`src/rtl/turn_signal_controller_pkg.sv`:
```
// Shared turn-indicator definitions: FSM encoding and 50 MHz timing defaults,
// so the dashboard and sound blocks agree on identical values.
package turn_signal_controller_pkg;

  localparam int unsigned BLINK_HALF_CYCLES_DEF = 16_666_667;  // 1.5 Hz at 50 MHz
  localparam int unsigned DEBOUNCE_CYCLES_DEF   = 500_000;     // 10 ms
  localparam int unsigned TAP_CYCLES_DEF        = 25_000_000;  // 0.5 s
  localparam int unsigned COMFORT_FLASHES_DEF   = 3;
  localparam logic [2:0]  FLASH_SAT             = 3'd7;

  typedef enum logic [2:0] {
    ST_IDLE,
    ST_LEFT,
    ST_RIGHT,
    ST_HAZARD,
    ST_COMFORT
  } state_e;

  typedef enum logic {
    DIR_LEFT  = 1'b0,
    DIR_RIGHT = 1'b1
  } dir_e;

  function automatic int unsigned max_u(input int unsigned a, input int unsigned b);
    return (a > b) ? a : b;
  endfunction

endpackage

```
`src/rtl/turn_signal_controller_switch_debouncer.sv`:
```
// Two-flop synchronizer followed by a stability counter; the output level
// follows the input only after it has differed for DEBOUNCE_CYCLES clocks.
module switch_debouncer
  import turn_signal_controller_pkg::*;
#(
  parameter int unsigned DEBOUNCE_CYCLES = DEBOUNCE_CYCLES_DEF
) (
  input  logic clk,
  input  logic rst_n,
  input  logic sw_raw,
  output logic sw_level
);

  localparam int unsigned CW = $clog2(DEBOUNCE_CYCLES + 1);

  logic          sync1_q, sync2_q;
  logic          level_q, level_d;
  logic [CW-1:0] cnt_q, cnt_d;

  // NOTE: every variable assigned in always_comb gets a default first, so no
  // path through the block leaves it unassigned and no latch is inferred.
  always_comb begin
    level_d = level_q;
    cnt_d   = cnt_q;
    if (sync2_q == level_q) begin
      cnt_d = '0;
    end else if (cnt_q == CW'(DEBOUNCE_CYCLES - 1)) begin
      level_d = sync2_q;
      cnt_d   = '0;
    end else begin
      cnt_d = cnt_q + 1'b1;
    end
  end

  // NOTE: state flops use non-blocking assignments so every flop samples
  // pre-edge values regardless of statement order.
  always_ff @(posedge clk or negedge rst_n) begin
    if (!rst_n) begin
      sync1_q <= 1'b0;
      sync2_q <= 1'b0;
      level_q <= 1'b0;
      cnt_q   <= '0;
    end else begin
      sync1_q <= sw_raw;
      sync2_q <= sync1_q;
      level_q <= level_d;
      cnt_q   <= cnt_d;
    end
  end

  assign sw_level = level_q;

endmodule

```
`src/rtl/turn_signal_controller.sv`:
```
// Turn-indicator controller: debounced switches drive a LEFT/RIGHT/HAZARD/COMFORT
// FSM and a shared blink engine; lamp and phase outputs are registered.
module turn_signal_controller
  import turn_signal_controller_pkg::*;
#(
  parameter int unsigned BLINK_HALF_CYCLES = BLINK_HALF_CYCLES_DEF,
  parameter int unsigned DEBOUNCE_CYCLES   = DEBOUNCE_CYCLES_DEF,
  parameter int unsigned TAP_CYCLES        = TAP_CYCLES_DEF,
  parameter int unsigned COMFORT_FLASHES   = COMFORT_FLASHES_DEF
) (
  input  logic clk,
  input  logic rst_n,
  input  logic engine_on,
  input  logic left_sw,
  input  logic right_sw,
  input  logic hazard_sw,
  output logic turn_signal_on,
  output logic left_lamp,
  output logic right_lamp,
  output logic hazard_active
);

  localparam int unsigned TW = $clog2(max_u(BLINK_HALF_CYCLES, TAP_CYCLES) + 1);

  logic l_deb, r_deb, h_deb;

  switch_debouncer #(.DEBOUNCE_CYCLES(DEBOUNCE_CYCLES)) u_deb_left (
    .clk(clk), .rst_n(rst_n), .sw_raw(left_sw), .sw_level(l_deb));
  switch_debouncer #(.DEBOUNCE_CYCLES(DEBOUNCE_CYCLES)) u_deb_right (
    .clk(clk), .rst_n(rst_n), .sw_raw(right_sw), .sw_level(r_deb));
  switch_debouncer #(.DEBOUNCE_CYCLES(DEBOUNCE_CYCLES)) u_deb_hazard (
    .clk(clk), .rst_n(rst_n), .sw_raw(hazard_sw), .sw_level(h_deb));

  state_e        state_q, state_d;
  dir_e          dir_q, dir_d;
  logic          phase_q, phase_d;
  logic [TW-1:0] half_q, half_d;
  logic [TW-1:0] tap_q, tap_d;
  logic [2:0]    flash_q, flash_d;
  logic          turn_q, turn_d, left_q, left_d, right_q, right_d, haz_q, haz_d;

  logic l_only, r_only, half_end, entry, in_dir_d;

  // Both direction switches together count as neither.
  assign l_only   = l_deb & ~r_deb;
  assign r_only   = r_deb & ~l_deb;
  assign half_end = (half_q == TW'(BLINK_HALF_CYCLES - 1));

  always_comb begin
    state_d = state_q;
    dir_d   = dir_q;
    if (h_deb) begin
      state_d = ST_HAZARD;
    end else begin
      unique case (state_q)
        ST_IDLE: begin
          if (engine_on && l_only)      state_d = ST_LEFT;
          else if (engine_on && r_only) state_d = ST_RIGHT;
        end
        ST_LEFT, ST_RIGHT: begin
          if (!engine_on) begin
            state_d = ST_IDLE;
          end else if (state_q == ST_LEFT && r_only) begin
            state_d = ST_RIGHT;
          end else if (state_q == ST_RIGHT && l_only) begin
            state_d = ST_LEFT;
          end else if (!(state_q == ST_LEFT ? l_only : r_only)) begin
            if (tap_q < TW'(TAP_CYCLES)) begin
              state_d = ST_COMFORT;
              dir_d   = (state_q == ST_LEFT) ? DIR_LEFT : DIR_RIGHT;
            end else begin
              state_d = ST_IDLE;
            end
          end
        end
        ST_COMFORT: begin
          if (!engine_on)   state_d = ST_IDLE;
          else if (l_only)  state_d = ST_LEFT;
          else if (r_only)  state_d = ST_RIGHT;
          else if (phase_q && half_end && (32'(flash_q) >= COMFORT_FLASHES))
            state_d = ST_IDLE;
        end
        default: state_d = ST_IDLE;
      endcase
    end
  end

  // COMFORT inherits the running phase and flash count; other changes restart.
  assign entry    = (state_d != state_q) && (state_d != ST_IDLE) && (state_d != ST_COMFORT);
  assign in_dir_d = (state_d == ST_LEFT) || (state_d == ST_RIGHT);

  always_comb begin
    phase_d = phase_q;
    half_d  = half_q;
    flash_d = flash_q;
    tap_d   = tap_q;
    if (state_d == ST_IDLE) begin
      phase_d = 1'b0;
      half_d  = '0;
      flash_d = '0;
      tap_d   = '0;
    end else if (entry) begin
      phase_d = 1'b1;
      half_d  = '0;
      flash_d = 3'd1;
      tap_d   = '0;
    end else begin
      if (half_end) begin
        half_d  = '0;
        phase_d = ~phase_q;
        if (!phase_q && flash_q != FLASH_SAT) flash_d = flash_q + 3'd1;
      end else begin
        half_d = half_q + 1'b1;
      end
      if (!in_dir_d)                        tap_d = '0;
      else if (tap_q != TW'(TAP_CYCLES))    tap_d = tap_q + 1'b1;
    end
  end

  always_comb begin
    turn_d  = phase_q && (state_q != ST_IDLE);
    left_d  = phase_q && ((state_q == ST_LEFT) || (state_q == ST_HAZARD) ||
                          (state_q == ST_COMFORT && dir_q == DIR_LEFT));
    right_d = phase_q && ((state_q == ST_RIGHT) || (state_q == ST_HAZARD) ||
                          (state_q == ST_COMFORT && dir_q == DIR_RIGHT));
    haz_d   = (state_q == ST_HAZARD);
  end

  always_ff @(posedge clk or negedge rst_n) begin
    if (!rst_n) begin
      state_q <= ST_IDLE;
      dir_q   <= DIR_LEFT;
      phase_q <= 1'b0;
      half_q  <= '0;
      tap_q   <= '0;
      flash_q <= '0;
      turn_q  <= 1'b0;
      left_q  <= 1'b0;
      right_q <= 1'b0;
      haz_q   <= 1'b0;
    end else begin
      state_q <= state_d;
      dir_q   <= dir_d;
      phase_q <= phase_d;
      half_q  <= half_d;
      tap_q   <= tap_d;
      flash_q <= flash_d;
      turn_q  <= turn_d;
      left_q  <= left_d;
      right_q <= right_d;
      haz_q   <= haz_d;
    end
  end

  assign turn_signal_on = turn_q;
  assign left_lamp      = left_q;
  assign right_lamp     = right_q;
  assign hazard_active  = haz_q;

endmodule

```
`config.mk`:
```
export PLATFORM = ihp-sg13g2
export DESIGN_NAME = turn_signal_controller
export DESIGN_NICKNAME = d
export VERILOG_FILES = /design/src/rtl/turn_signal_controller_pkg.sv /design/src/rtl/turn_signal_controller_switch_debouncer.sv /design/src/rtl/turn_signal_controller.sv
export SDC_FILE = /design/constraint.sdc
export NUM_CORES = 1
export LEC_CHECK = 0
export ABC_AREA = 1
export BUFFER_PORTS_ARGS = -buffer_cell sg13g2_buf_2
export CAP_MARGIN = 10
export CORE_MARGIN = 25
export CORE_UTILIZATION = 50
export DETAILED_ROUTE_END_ITERATION = 10
export PLACE_DENSITY = 0.67
export SYNTH_ARGS = -nofsm -noshare
export SYNTH_HDL_FRONTEND = slang
export SYNTH_SLANG_ARGS = --single-unit
export TNS_END_PERCENT = 10
```
`constraint.sdc`:
```
create_clock -name clk -period 3.1 [get_ports clk]
set_clock_uncertainty 0.2 [all_clocks]
set_input_delay 0.31 -clock clk [delete_from_list [all_inputs] [get_ports clk]]
set_output_delay 0.31 -clock clk [all_outputs]
set_load 0.02 [all_outputs]
```
`ihp-sg13g2_excerpts/config.mk`:
```
# Some lines of ihp-sg13g2/config.mk
# A value set with ?= is a default, which the design's own settings replace.
export DONT_USE_CELLS += \
sg13g2_lgcp_1 \
sg13g2_sighold \
sg13g2_slgcp_1 \
sg13g2_dfrbp_2
export IO_PLACER_V ?= Metal2
export IO_PLACER_H ?= Metal3
export CORE_MARGIN ?= 17.5
export PLACE_DENSITY ?= 0.65
export MIN_ROUTING_LAYER    ?= Metal2
export MAX_ROUTING_LAYER    ?= Metal5
```
`ihp-sg13g2_excerpts/tech.lef`:
```
# Some lines of ihp-sg13g2/lef/sg13g2_tech.lef
LAYER Metal2
  TYPE ROUTING ;
  DIRECTION VERTICAL ;
  PITCH 0.48 ;
  WIDTH 0.20 ;
END Metal2
LAYER Metal3
  TYPE ROUTING ;
  DIRECTION HORIZONTAL ;
  PITCH 0.42 ;
  WIDTH 0.20 ;
END Metal3
LAYER Metal4
  TYPE ROUTING ;
  DIRECTION VERTICAL ;
  PITCH 0.48 ;
  WIDTH 0.20 ;
END Metal4
LAYER Metal5
  TYPE ROUTING ;
  DIRECTION HORIZONTAL ;
  PITCH 0.42 ;
  WIDTH 0.20 ;
END Metal5
# Some lines of ihp-sg13g2/lef/sg13g2_stdcell.lef
SITE CoreSite
  CLASS CORE ;
  SIZE 0.48 BY 3.78 ;
END CoreSite
```
`ihp-sg13g2_excerpts/setRC.tcl`:
```
# Some lines of ihp-sg13g2/setRC.tcl
# kohm/um and pF/um, for estimates until the routed wires are extracted.
set_layer_rc -layer Metal2 -resistance 2.53519E-03 -capacitance 1.69121E-04
set_layer_rc -layer Metal3 -resistance 1.54329E-03 -capacitance 1.82832E-04
set_layer_rc -layer Metal4 -resistance 6.31424E-04 -capacitance 1.66454E-04
set_layer_rc -layer Metal5 -resistance 6.84051E-04 -capacitance 8.57431E-05
set_wire_rc -signal -resistance 2.07259E-03 -capacitance 1.73072E-04
set_wire_rc -clock -resistance 2.48603E-03 -capacitance 1.44812E-04
```
`ihp-sg13g2_excerpts/cells.lib`:
```
/* Excerpt of the cell library that the flow read, with its values unchanged. It holds, for a
   selection of cell families, the type with the most total area after synthesis of the first run.
   Some cells of the worst setup path after synthesis of the first run are included. Some of that
   path's arcs have their delay table, with only the index points near the path's slews and loads.
   Of an arc's conditions, only those that set its delay on the path are kept. The other tables are
   samples, cut to their first index points. Other cells, attributes and tables are omitted. */
/* ihp-sg13g2/lib/sg13g2_stdcell_typ_1p20V_25C.lib */
library (sg13g2_stdcell_typ_1p20V_25C) {
  delay_model : table_lookup;
  capacitive_load_unit (1,pf);
  leakage_power_unit : "1pW";
  time_unit : "1ns";
  voltage_unit : "1V";
  nom_temperature : 25;
  nom_voltage : 1.2;
  operating_conditions (sg13g2_stdcell_typ_1p20V_25C) {
    process : 1;
    temperature : 25;
    voltage : 1.2;
  }
  power_lut_template (POWER_7x7ds1) {
    variable_1 : input_transition_time;
    variable_2 : total_output_net_capacitance;
  }
  lu_table_template (TIMING_DELAY_7x7ds1) {
    variable_1 : input_net_transition;
    variable_2 : total_output_net_capacitance;
  }
  power_lut_template (passive_POWER_7x1ds1) {
    variable_1 : input_transition_time;
  }
  cell (sg13g2_dfrbpq_1) {
    area : 48.9888;
    cell_leakage_power : 510.516;
    pin (Q) {
      direction : "output";
      function : "IQ";
      timing () {
        related_pin : "CLK";
        timing_sense : non_unate;
        timing_type : rising_edge;
        cell_rise (TIMING_DELAY_7x7ds1) {
          index_1 ("0.0186, 0.0966");
          index_2 ("0.001, 0.0234");
          values ( \
            "0.156312, 0.221556", \
            "0.193883, 0.259702" \
          );
        }
      }
    }
    pin (CLK) {
      direction : "input";
      capacitance : 0.00276968;
      internal_power () {
        rise_power (passive_POWER_7x1ds1) {
          index_1 ("0.0186, 0.0966");
          values ( \
            "0.0110468, 0.0106605" \
          );
        }
      }
    }
    pin (D) {
      direction : "input";
      capacitance : 0.00141962;
    }
    pin (RESET_B) {
      direction : "input";
      capacitance : 0.00508666;
    }
    ff (IQ,IQN) {
      clear : "RESET_B'";
      clocked_on : "CLK";
      next_state : "D";
    }
  }
  cell (sg13g2_inv_1) {
    area : 5.4432;
    cell_leakage_power : 63.0032;
    pin (Y) {
      direction : "output";
      function : "!(A)";
    }
    pin (A) {
      direction : "input";
      capacitance : 0.00286745;
    }
  }
  cell (sg13g2_inv_4) {
    area : 10.8864;
    pin (Y) {
      direction : "output";
      function : "!(A)";
      timing () {
        related_pin : "A";
        timing_sense : negative_unate;
        timing_type : combinational;
        cell_rise (TIMING_DELAY_7x7ds1) {
          index_1 ("0.0186, 0.0966, 0.174");
          index_2 ("0.001, 0.0936");
          values ( \
            "0.01671, 0.0844096", \
            "0.031066, 0.126824", \
            "0.0379709, 0.16034" \
          );
        }
      }
    }
    pin (A) {
      direction : "input";
      capacitance : 0.0112211;
    }
  }
  cell (sg13g2_nand2_2) {
    area : 10.8864;
    pin (Y) {
      direction : "output";
      function : "!(A*B)";
      timing () {
        related_pin : "A";
        timing_sense : negative_unate;
        timing_type : combinational;
        cell_fall (TIMING_DELAY_7x7ds1) {
          index_1 ("0.0186, 0.0966, 0.174, 0.3294");
          index_2 ("0.001, 0.0468");
          values ( \
            "0.027759, 0.128487", \
            "0.0486642, 0.169885", \
            "0.0604594, 0.205843", \
            "0.0763355, 0.262417" \
          );
        }
      }
    }
    pin (A) {
      direction : "input";
      capacitance : 0.00559162;
    }
    pin (B) {
      direction : "input";
      capacitance : 0.00571313;
    }
  }
  cell (sg13g2_nand4_1) {
    area : 10.8864;
    pin (Y) {
      direction : "output";
      function : "!(A*B*C*D)";
      timing () {
        related_pin : "A";
        timing_sense : negative_unate;
        timing_type : combinational;
        cell_fall (TIMING_DELAY_7x7ds1) {
          index_1 ("0.0186, 0.0966");
          index_2 ("0.001, 0.0234");
          values ( \
            "0.0571422, 0.23621", \
            "0.0832838, 0.269501" \
          );
        }
      }
    }
    pin (A) {
      direction : "input";
      capacitance : 0.00287103;
    }
    pin (B) {
      direction : "input";
      capacitance : 0.00301034;
    }
    pin (C) {
      direction : "input";
      capacitance : 0.00302907;
    }
    pin (D) {
      direction : "input";
      capacitance : 0.00299934;
    }
  }
  cell (sg13g2_nor2_1) {
    area : 7.2576;
    cell_leakage_power : 82.9235;
    pin (Y) {
      direction : "output";
      function : "!(A+B)";
      timing () {
        related_pin : "B";
        timing_sense : negative_unate;
        timing_type : combinational;
        cell_fall (TIMING_DELAY_7x7ds1) {
          index_1 ("0.0186, 0.0966");
          index_2 ("0.001, 0.0234");
          values ( \
            "0.0219387, 0.0737406", \
            "0.0431965, 0.119781" \
          );
        }
      }
      internal_power () {
        related_pin : "B";
        rise_power (POWER_7x7ds1) {
          index_1 ("0.0186, 0.0966");
          index_2 ("0.001, 0.0234");
          values ( \
            "0.00214703, 0.00254861", \
            "0.00206685, 0.00230515" \
          );
        }
      }
    }
    pin (A) {
      direction : "input";
      capacitance : 0.00304068;
    }
    pin (B) {
      direction : "input";
      capacitance : 0.00291906;
    }
  }
  cell (sg13g2_nor2b_2) {
    area : 12.7008;
    pin (Y) {
      direction : "output";
      function : "!(A+!B_N)";
      timing () {
        related_pin : "A";
        timing_sense : negative_unate;
        timing_type : combinational;
        cell_rise (TIMING_DELAY_7x7ds1) {
          index_1 ("0.0186, 0.0966, 0.174, 0.3294");
          index_2 ("0.001, 0.0468");
          values ( \
            "0.0307219, 0.166918", \
            "0.0513053, 0.202243", \
            "0.0617032, 0.235822", \
            "0.0761514, 0.293664" \
          );
        }
      }
    }
    pin (A) {
      direction : "input";
      capacitance : 0.00567165;
    }
    pin (B_N) {
      direction : "input";
      capacitance : 0.00268047;
    }
  }
  cell (sg13g2_xnor2_1) {
    area : 14.5152;
    pin (Y) {
      direction : "output";
      function : "!(A^B)";
      timing () {
        related_pin : "B";
        timing_sense : positive_unate;
        timing_type : combinational;
        when : "A";
        cell_rise (TIMING_DELAY_7x7ds1) {
          index_1 ("0.0186, 0.0966");
          index_2 ("0.001, 0.0234");
          values ( \
            "0.0680719, 0.134896", \
            "0.100331, 0.168662" \
          );
        }
      }
    }
    pin (A) {
      direction : "input";
      capacitance : 0.00562179;
    }
    pin (B) {
      direction : "input";
      capacitance : 0.00508831;
    }
  }
}
```
Cells and area after synthesis of the first run, for the excerpt's cell types
cells by type
  library cell                   number  area of all instances (um^2)
  dfrbpq_1                       128     6,270.6
  nor2_1                         141     1,023.3
  inv_1                          104     566.1
  nand2_2                        27      293.9
  nor2b_2                        19      241.3
  nand4_1                        18      196.0
  xnor2_1                        8       116.1
  inv_4                          1       10.9
  types not in the excerpt (21)  266     2,520.2
  all cells                      712     11,238.4

Slew, load and delay along the worst setup path after synthesis of the first run
No wires, ideal clock.

start of the path
  path type = flip-flop to flip-flop
  launch clock arrival = 0.0000 ns

arc by arc
  library cell  pins    edges       slew at the input (ns)  load capacitance (pF)  arc delay (ns)
  dfrbpq_1      CLK->Q  rise->rise  0.0000                  0.0149                 0.1877
  nand2_2       B->Y    rise->fall  0.0704                  0.0111                 0.0732
  nor3_2        C->Y    fall->rise  0.0515                  0.0116                 0.1049
  nand2_2       A->Y    rise->fall  0.1123                  0.0111                 0.0788
  nor3_2        C->Y    fall->rise  0.0603                  0.0116                 0.1076
  nand2_2       A->Y    rise->fall  0.1135                  0.0083                 0.0713
  nor2_2        B->Y    fall->rise  0.0531                  0.0116                 0.0754
  nand2_2       A->Y    rise->fall  0.0707                  0.0083                 0.0599
  nor2_2        B->Y    fall->rise  0.0460                  0.0116                 0.0729
  nand2_2       A->Y    rise->fall  0.0696                  0.0165                 0.0801
  inv_4         A->Y    fall->rise  0.0680                  0.0118                 0.0358
  nand4_1       A->Y    rise->fall  0.0285                  0.0137                 0.1624
  nor2b_2       A->Y    fall->rise  0.1855                  0.0139                 0.1129
  nand2_2       A->Y    rise->fall  0.0995                  0.0083                 0.0686
  nor2b_2       A->Y    fall->rise  0.0511                  0.0081                 0.0614
  xnor2_1       B->Y    rise->rise  0.0569                  0.0030                 0.0899
  nor2_1        B->Y    rise->fall  0.0612                  0.0014                 0.0348

at the end point
  data arrival time = 1.4776 ns
  required time = 2.7817 ns
  path slack = 1.3041 ns

==> results of run 1 <==
## cell type report
class                      instances  area, um2
inverter                         107      591.5
multi-input combinational        467       4264
sequential                       128       6271
timing repair buffer              46      413.7
clock buffer                      49       1504
fill                            1137       8963
## report_power, final
part	switching [mW]	internal [mW]
Combinational	0.0338	0.0153
Clock	0.593	1.53
Sequential	0.00461	2.25
## placed cells by master (no fill, tap or decap)
cell type	count
nor2b_2	19
nand2b_1	4
nor2_2	7
and2_1	3
buf_2	9
buf_16	16
nand4_1	18
a21oi_1	13
nor2b_1	5
nor4_1	5
xnor2_1	8
nor3_1	104
dlygate4sd3_1	7
inv_1	104
buf_1	30
nor2_1	141
or3_1	1
o21ai_1	9
nand2_2	27
nand3_1	23
buf_8	33
and3_1	3
nand3b_1	1
xor2_1	5
inv_4	1
dfrbpq_1	128
inv_2	2
nor3_2	5
nor4_2	5
nand2_1	58
mux2_1	3
## path summary, 6_finish.rpt
path | from | endpoint | slack (ns)
max in group asynchronous | rst_n | half_q[12] | 1.58
min in group asynchronous | rst_n | u_deb_hazard.cnt_q[13] | 0.36
min reg2reg | u_deb_right.cnt_q[0] | u_deb_right.cnt_q[0] | 0.07
min | engine_on | state_q[0] | 0.03
max | state_q[2] | tap_q[0] | 0.83
max reg2reg | state_q[2] | tap_q[0] | 0.83
## logic make-up after synthesis
logic type / after synthesis / synth area share
xor+xnor: 13 / 0.01679
compound gates: 22 / 0.01776
buf+inv: 117 / 0.06264
simple gates: 429 / 0.3400
flops: 128 / 0.5580
mux: 3 / 0.004843
## stage by stage
step / setup slack (ns) / hold WS [ns] / cell area [um2] / cells / utilization
2_1_floorplan: 1.304 / -0.01642 / 11240 / 712 / -
3_3_place_gp: 0.9921 / -0.01362 / 11430 / 741 / 0.5192
3_5_place_dp: 0.8428 / -0.01468 / 11430 / 741 / 0.5192
4_1_cts: 0.8504 / 0.01612 / 13040 / 797 / 0.5927
5_1_grt: 0.6126 / 0.02833 / 13040 / 797 / 0.5927
6_report: 0.8273 / 0.02937 / 13040 / 797 / 0.5927
## registers in the layout, indices dropped and copies added (netlist names), 3 cells and up
register            cells
state_q                 3
u_deb_hazard.cnt_q     19
u_deb_right.cnt_q      19
tap_q                  25
flash_q                 3
u_deb_left.cnt_q       19
half_q                 25
## worst min-delay path, cell delays in order
cell and delay [ns]:
buf_2 0.08, nand2_2 0.06, nand3_1 0.09
## what timing repair did
action / CTS / global route
endpoints found under the setup margin: 0 / 0
endpoints found under the hold margin: 10 / 0
hold buffers: 7 / 0
## routing by layer
| layer | part of all wire | wire [um] | GRT usage |
|---|---|---|---|
| Metal5 | 0 | 0 | 0 |
| Metal3 | 0.43 | 7007 | 0.09277 |
| Metal2 | 0.54 | 8744 | 0.1483 |
| Metal4 | 0.034 | 551 | 0 |
==> results.sh, run 1 <==
export IMPL_postCtsSetupBuffers=0
export IMPL_status="complete, but fails checks"
export IMPL_syn_nets=718
export IMPL_antenna_cells=0
export IMPL_ys_ff_latch=128
export IMPL_path_cells="inv_2 > buf_1 > nand3_1 > o21ai_1 > nand2_1 > o21ai_1 > nand2_1 > nand2_1 > nand2_2 > nand4_1 > nand3_1 > nand2_2 > nand3_1 > buf_1 > buf_1 > nor3_1"
export IMPL_die_y_um=199.9
export IMPL_drv_cap=0
export IMPL_areaGrowthSynthToFinish_pct=16.06
export IMPL_drtIter0Drc=216
export IMPL_num_tap_cells=0
export IMPL_routed_wl_um=16300
export IMPL_finalHoldViolations=0
export IMPL_drt_vias_per_instance=5.976
export IMPL_startpoint_type="register"
export IMPL_tightest_slew_ns=0.3107
export IMPL_grt_max_degree=17
export IMPL_yosys_warnings=1
export IMPL_path_clk_slew_ns=0.02
export IMPL_hpwl_um=11780
export IMPL_yosysMostFrequentCell="nor2_1"
export IMPL_hp_class="primary input to register"
export IMPL_drc_errors=0
export IMPL_drv_fanout=1
export IMPL_avgSynthCellArea_um2=15.78
export IMPL_rsz0062_at_grt="no"
export IMPL_finalSetupTns_ns=0
export IMPL_worstRegToRegCells=16
export IMPL_drv_slew=0
export IMPL_min_period_over_period=0.7331
export IMPL_worstPathRequired_ns=3.12
export IMPL_grt_pass1_vias=4932
export IMPL_relSlewSlack=0.8761
export IMPL_worst_path_buf_inv=4
export IMPL_crit_type="register to register"
export IMPL_ctsResizeCount=0
export IMPL_htree_num_levels=5
export IMPL_worstHoldPathCells=3
export IMPL_io_buffers=9
export IMPL_grt_overflow_total=0
export IMPL_dieWidth_um=199.9
export IMPL_yosysTopAreaCellShare=0.5580
export IMPL_fin_crit_ns=2.273
export IMPL_tritoncts="done"
export IMPL_num_rows=39
export IMPL_drive_gt1_frac=0.1556
export IMPL_start_util=0.5107
export IMPL_yosys_top_cells_count="nor2_1, dfrbpq_1, inv_1, nor3_1, nand2_1"
export IMPL_clk_path_buf_depth=3
export IMPL_yosys_area_top_type="dfrbpq_1"
export IMPL_core_area_um2=22010
export IMPL_setup_viol=0
export IMPL_gp_congestion=0.4593
export IMPL_postRouteAntennaNets=0
export IMPL_ir_worst_vdd_uv=11590
export IMPL_synthCells=712
export IMPL_cp_max_fo=8
export IMPL_io_pins=10
export IMPL_ys_flop_type="dfrbpq_1"
export IMPL_vias=4763
export IMPL_synth_area_um2=11240
export IMPL_clock_fmax_ghz=0.4400
export IMPL_cpPeakStageDelay_ns=0.18
export IMPL_powerDensity_nw_per_um2=338.9
export IMPL_clock_sinks=128
export IMPL_grt_pass1_wl_um=28040
export IMPL_yosys_top_cells_area="dfrbpq_1, nor2_1, nor3_1"
export IMPL_dieArea_um2=39970
export IMPL_synth_cell_types=29
export IMPL_p_leak_nw=637.7
export IMPL_antenna_found_initial=0
export IMPL_dr_pass1_iters=4
export IMPL_synth_seq_area_share=0.5580
export IMPL_clock_root_buffer="buf_8"
export IMPL_layout_nets=805
export IMPL_cp_depth=16
export IMPL_insertion_delay_ns=0.36
export IMPL_cp_top_family="simple AND/OR/NAND/NOR gates"
export IMPL_grtUsageTotal=0.05878
export IMPL_detail_route_wl_per_cell_um=20.46
export IMPL_arrival_ns=2.30
export IMPL_power_total_mw=4.421
export IMPL_violations="fanout limit"
export IMPL_cpMaxStageDelayCell="dfrbpq_1"
export IMPL_cts_buffers=49
export IMPL_crit_path_end_kind="register"
No activity file was read; power rests on OpenSTA's default activity.
==> run 2, diff against run 1 <==
==> constraint.sdc (replaced) <==
create_clock -name clk -period 2.1 [get_ports clk]
set_clock_uncertainty 0.2 [all_clocks]
set_input_delay 0.21 -clock clk [delete_from_list [all_inputs] [get_ports clk]]
set_output_delay 0.21 -clock clk [all_outputs]
set_load 0.02 [all_outputs]
==> run 2 against run 1 <==
Core utilization rose by 1.9 points. The flow finishes with violations (hold timing, fanout limit). Maximum frequency rose by 12%. Combinational power rose by 53%. Worst setup slack got worse by 0.75 ns. Largest cell class unchanged.
==> results.sh, run 2 (synthesis results as in run 1) <==
export IMPL_drive_gt1_frac=0.1882
export IMPL_core_area_um2=22010
export IMPL_hpwl_um=12130
export IMPL_grt_pass1_wl_um=28410
export IMPL_powerDensity_nw_per_um2=485.9
export IMPL_clock_fmax_ghz=0.4942
export IMPL_drv_slew=0
export IMPL_p_leak_nw=620.3
export IMPL_grt_max_degree=17
export IMPL_clock_root_buffer="buf_8"
export IMPL_dp_cells=753
export IMPL_io_buffers=9
export IMPL_routed_wl_um=17140
export IMPL_postRouteAntennaNets=0
export IMPL_status="complete, but fails checks"
export IMPL_finalHoldViolations=1
export IMPL_crit_path_start="u_deb_right.cnt_q[0]"
export IMPL_mostFrequentLayoutCells="nor2_1, dfrbpq_1, inv_1"
export IMPL_drt_vias_per_instance=5.932
export IMPL_antenna_found_initial=0
export IMPL_fin_crit_ns=2.023
export IMPL_areaGrowthSynthToFinish_pct=19.70
export IMPL_htree_num_levels=5
export IMPL_drv_fanout=1
export IMPL_tightest_slew_ns=0.2528
export IMPL_cts_buffers=49
export IMPL_drv_cap=0
export IMPL_fin_cells=834
export IMPL_die_y_um=199.9
export IMPL_num_rows=39
export IMPL_layout_commonest_cell="nor2_1"
export IMPL_hp_class="register to register"
export IMPL_rsz0062_at_grt="yes"
export IMPL_cp_max_fo=4
export IMPL_vias=4947
export IMPL_gp_congestion=0.4592
export IMPL_min_period_over_period=0.9636
export IMPL_arrival_ns=2.06
export IMPL_dr_pass1_iters=4
export IMPL_drc_errors=0
export IMPL_drtIter0Drc=242
export IMPL_violations="hold timing, fanout limit"
export IMPL_dieWidth_um=199.9
export IMPL_relSlewSlack=0.8992
export IMPL_insertion_delay_ns=0.37
export IMPL_startpoint_type="register"
export IMPL_grt_overflow_total=0
export IMPL_clock_sinks=128
export IMPL_tritoncts="done"
export IMPL_reg2reg_from="u_deb_right.cnt_q[0]"
export IMPL_setup_viol=0
export IMPL_num_tap_cells=0
export IMPL_path_clk_slew_ns=0.02
export IMPL_antenna_cells=0
export IMPL_fillers=1106
export IMPL_grtUsageTotal=0.05971
export IMPL_layout_nets=842
export IMPL_crit_type="register to register"
export IMPL_hold_start="u_deb_hazard.sync1_q"
export IMPL_ir_worst_vdd_uv=16260
export IMPL_clk_path_buf_depth=3
export IMPL_finalSetupTns_ns=0
export IMPL_hold_ws_ns=-0.0001401
export IMPL_io_pins=10
export IMPL_worstPathRequired_ns=2.13
export IMPL_grt_pass1_vias=5038
export IMPL_power_total_mw=6.537
export IMPL_detail_route_wl_per_cell_um=20.55
export IMPL_final_util=0.6113
export IMPL_start_util=0.5107
export IMPL_crit_path_end_kind="register"
export IMPL_dieArea_um2=39970
export IMPL_top_regs="half_q x25, tap_q x25"
run 2: cell types whose count changed in the layout (fill, tap and decap cells not counted), sizes merged:
cell,previous run,this run
buf,88,125
run 2: layout make-up:
class	instances	area [um2]	area share
timing repair buffer	83	729.4	0.05422
multi-input combinational	467	4344	0.3229
sequential	128	6280	0.4668
clock buffer	49	1504	0.1118
inverter	107	595.1	0.04424
run 2: worst max-delay path, stage by stage, from the launching register on:
cell	delay, ns
dfrbpq_1	0.19
nand2_1	0.06
inv_1	0.07
nand2_2	0.07
nor2b_2	0.10
nand2_2	0.10
nor4_2	0.19
nand2_2	0.09
nor2_2	0.09
nand2_2	0.07
nor2b_2	0.08
nand2_2	0.07
nor2b_2	0.08
nand2_2	0.08
nor3_2	0.15
nand3_1	0.10
a21oi_1	0.09
run 2: per-layer routing:
layer | track usage | share of wire | wire length, um | vias up
Metal1 | - | - | - | 2636
Metal5 | 0 | 0 | 0 | -
Metal4 | 0 | 0.016 | 277 | 0
Metal2 | 0.1514 | 0.56 | 9656 | 2250
Metal3 | 0.09365 | 0.42 | 7203 | 61
run 2: power breakdown:
part	total (mW)	switching (mW)	internal (mW)
Sequential	3.33	0.00687	3.32
Clock	3.14	0.882	2.25
Combinational	0.0749	0.0513	0.0236
Total	6.54	0.941	5.60
run 2: final timing paths:
kind                                           to  slack, ns  cells after the start
max                         u_deb_right.cnt_q[18]       0.08                     16
min                          u_deb_hazard.sync2_q    -0.0001                      0
max reg2reg                 u_deb_right.cnt_q[18]       0.08                     16
min reg2reg                  u_deb_hazard.sync2_q    -0.0001                      0
max in group asynchronous    u_deb_right.cnt_q[5]       0.90                      4
min in group asynchronous  u_deb_hazard.cnt_q[18]       0.25                      2
run 2: per-stage QoR:
step / instance area [um2] / setup slack, ns
3_3_place_gp: 11530 / 0.06390
2_1_floorplan: 11240 / 0.3041
5_1_grt: 13450 / -0.1126
3_5_place_dp: 11530 / -0.02509
6_report: 13450 / 0.07653
4_1_cts: 13170 / 0.07197
run 2: timing repair:
| action | 4_1_cts | 5_1_grt |
|---|---|---|
| endpoints found under the setup margin | 19 | 53 |
| gates resized for setup | 0 | 29 |
| hold buffers | 7 | 0 |
| hold endpoints to repair | 8 | 0 |
| setup buffers | 2 | 23 |
| pin swaps | 0 | 12 |
==> run 3, diff against run 2 <==
--- a/config.mk
+++ b/config.mk
@@ -12,6 +12,7 @@
 export CORE_UTILIZATION = 50
 export DETAILED_ROUTE_END_ITERATION = 10
 export PLACE_DENSITY = 0.67
+export REMOVE_ABC_BUFFERS = 1
 export SYNTH_ARGS = -nofsm -noshare
 export SYNTH_HDL_FRONTEND = slang
 export SYNTH_SLANG_ARGS = --single-unit
==> run 3 against run 2 <==
Critical endpoint unchanged. Worst setup slack better by 0.063 ns. Die area unchanged. Maximum frequency increased by 3.2%. The flow finishes with violations (fanout limit). Sequential power barely moved. Final cell count decreased by 2.2%. Register-to-register slack better by 0.06 ns. Combinational power about the same. Clock power barely moved.
==> results.sh, run 3 (synthesis results as in run 1) <==
export IMPL_dieWidth_um=199.9
export IMPL_grt_pass1_vias=4942
export IMPL_power_total_mw=6.543
export IMPL_drv_cap=0
export IMPL_min_period_over_period=0.9337
export IMPL_startpoint_type="register"
export IMPL_status="complete, but fails checks"
export IMPL_top_regs="half_q x25, tap_q x25"
export IMPL_start_util=0.5107
export IMPL_mostFrequentLayoutCells="nor2_1, dfrbpq_1, inv_1"
export IMPL_arrival_ns=1.99
export IMPL_wl_metal3_um=6954
export IMPL_setup_viol=0
export IMPL_grt_overflow_total=0
export IMPL_final_util=0.6030
export IMPL_drt_metal2_wl_um=9207
export IMPL_drv_fanout=1
export IMPL_drc_errors=0
export IMPL_rsz0062_at_grt="yes"
export IMPL_detail_route_wl_per_cell_um=20.13
export IMPL_hpwl_um=11770
export IMPL_antenna_cells=0
export IMPL_crit_type="register to register"
export IMPL_drt_vias_per_instance=5.979
export IMPL_crit_path_end_kind="register"
export IMPL_drv_slew=0
export IMPL_violations="fanout limit"
export IMPL_io_pins=10
export IMPL_drtIter0Drc=158
export IMPL_regArea_um2=6272
export IMPL_wl_metal4_um=264
export IMPL_hp_class="register to register"
export IMPL_worstPathRequired_ns=2.13
export IMPL_grt_pass1_wl_um=27820
export IMPL_insertion_delay_ns=0.37
export IMPL_grtUsageTotal=0.05796
export IMPL_gp_congestion=0.4560
export IMPL_dr_pass1_iters=4
export IMPL_finalHoldViolations=0
export IMPL_p_leak_nw=631.1
export IMPL_clk_path_buf_depth=3
export IMPL_layout_nets=824
export IMPL_relSlewSlack=0.8945
export IMPL_grt_max_degree=17
export IMPL_routed_top_layer="Metal4"
export IMPL_postRouteAntennaNets=0
export IMPL_vias=4879
export IMPL_num_tap_cells=0
export IMPL_dieArea_um2=39970
export IMPL_path_clk_slew_ns=0.02
export IMPL_core_area_um2=22010
export IMPL_routed_wl_um=16430
export IMPL_multi_input_area_um2=4304
export IMPL_layout_commonest_cell="nor2_1"
export IMPL_antenna_found_initial=0
export IMPL_drive_gt1_frac=0.1801
export IMPL_io_buffers=9
export IMPL_areaGrowthSynthToFinish_pct=18.08
export IMPL_die_y_um=199.9
export IMPL_powerDensity_nw_per_um2=493.0
export IMPL_cts_buffers=49
export IMPL_htree_num_levels=5
export IMPL_clock_fmax_ghz=0.5100
export IMPL_fillers=1104
export IMPL_num_rows=39
export IMPL_cp_max_fo=4
export IMPL_tritoncts="done"
export IMPL_clock_sinks=128
export IMPL_fin_crit_ns=1.961
export IMPL_ir_worst_vdd_uv=9175
export IMPL_tightest_slew_ns=0.2645
export IMPL_clock_root_buffer="buf_8"
[run 3: cell count changes in the layout (fill, tap and decap cells not counted), moves of 2 or more]
| cell | change |
|---|---|
| dfrbpq_1 | +4 |
| buf_4 | +3 |
| nor2_2 | -2 |
| nand2_2 | -2 |
| nor3_1 | +3 |
| buf_1 | -20 |
| nor2_1 | +2 |
| nor3_2 | -3 |
| dfrbpq_2 | -4 |
| nand2_1 | +2 |
[run 3: area by class of cell]
| type | instances | area share |
|---|---|---|
| clock buffers | 49 | 0.1133 |
| flip-flops and latches | 128 | 0.4727 |
| inverters | 107 | 0.04471 |
| multi-input cells | 467 | 0.3243 |
| repair buffers | 65 | 0.04498 |
[run 3: critical path, stage by stage (launching register included)]
cell and delay (ns):
dfrbpq_1 0.20, nand2_1 0.06, inv_1 0.07, nand2_2 0.06, nor2b_2 0.08, nand2_2 0.09
nor4_2 0.19, nand2_2 0.09, nor2_2 0.09, nand2_2 0.07, nor2b_2 0.08, nand2_2 0.06
nor2b_2 0.08, nand2_2 0.08, nor3_2 0.15, nand3_1 0.09, a21oi_1 0.08
[run 3: worst paths after layout]
kind                                      start               endpoint  slack (ns)  cells after the start
min reg2reg                 u_deb_right.sync1_q    u_deb_right.sync2_q       0.001                      0
max reg2reg                u_deb_right.cnt_q[0]  u_deb_right.cnt_q[18]        0.14                     16
max                        u_deb_right.cnt_q[0]  u_deb_right.cnt_q[18]        0.14                     16
min in group asynchronous                 rst_n              tap_q[17]        0.25                      2
min                         u_deb_right.sync1_q    u_deb_right.sync2_q       0.001                      0
max in group asynchronous                 rst_n              half_q[3]        0.85                      4
[run 3: what timing repair did]
| item | CTS | global route |
|---|---|---|
| gates resized for setup | 0 | 21 |
| hold endpoints to repair | 7 | 0 |
| setup buffers | 0 | 10 |
| endpoints found under the setup margin | 0 | 45 |
| hold buffers | 6 | 0 |
[run 3: power by group]
group          total [mW]  internal (mW)  switching (mW)
registers            3.33           3.32         0.00680
clock network        3.14           2.25           0.889
logic              0.0748         0.0234          0.0513
total                6.54           5.60           0.947
[run 3: through the flow]
stage / TNS (ns) / cells / instance area, um2 / worst slack (ns) / hold slack [ns]
6_report: 0 / 816 / 13270 / 0.1392 / 0.001476
5_1_grt: -0.3017 / 816 / 13270 / -0.04291 / 0.01301
4_1_cts: 0 / 806 / 13120 / 0.03050 / 0.008025
3_5_place_dp: 0 / 751 / 11520 / 0.06553 / -0.01064
3_3_place_gp: 0 / 751 / 11520 / 0.1264 / -0.01313
2_1_floorplan: 0 / 702 / 11130 / 0.04412 / -0.01642
[run 3: routing by layer]
| layer | vias to the layer above | track usage |
|---|---|---|
| Metal5 | - | 0 |
| Metal4 | 0 | 0.0001120 |
| Metal3 | 65 | 0.09155 |
| Metal2 | 2205 | 0.1461 |
| Metal1 | 2609 | - |
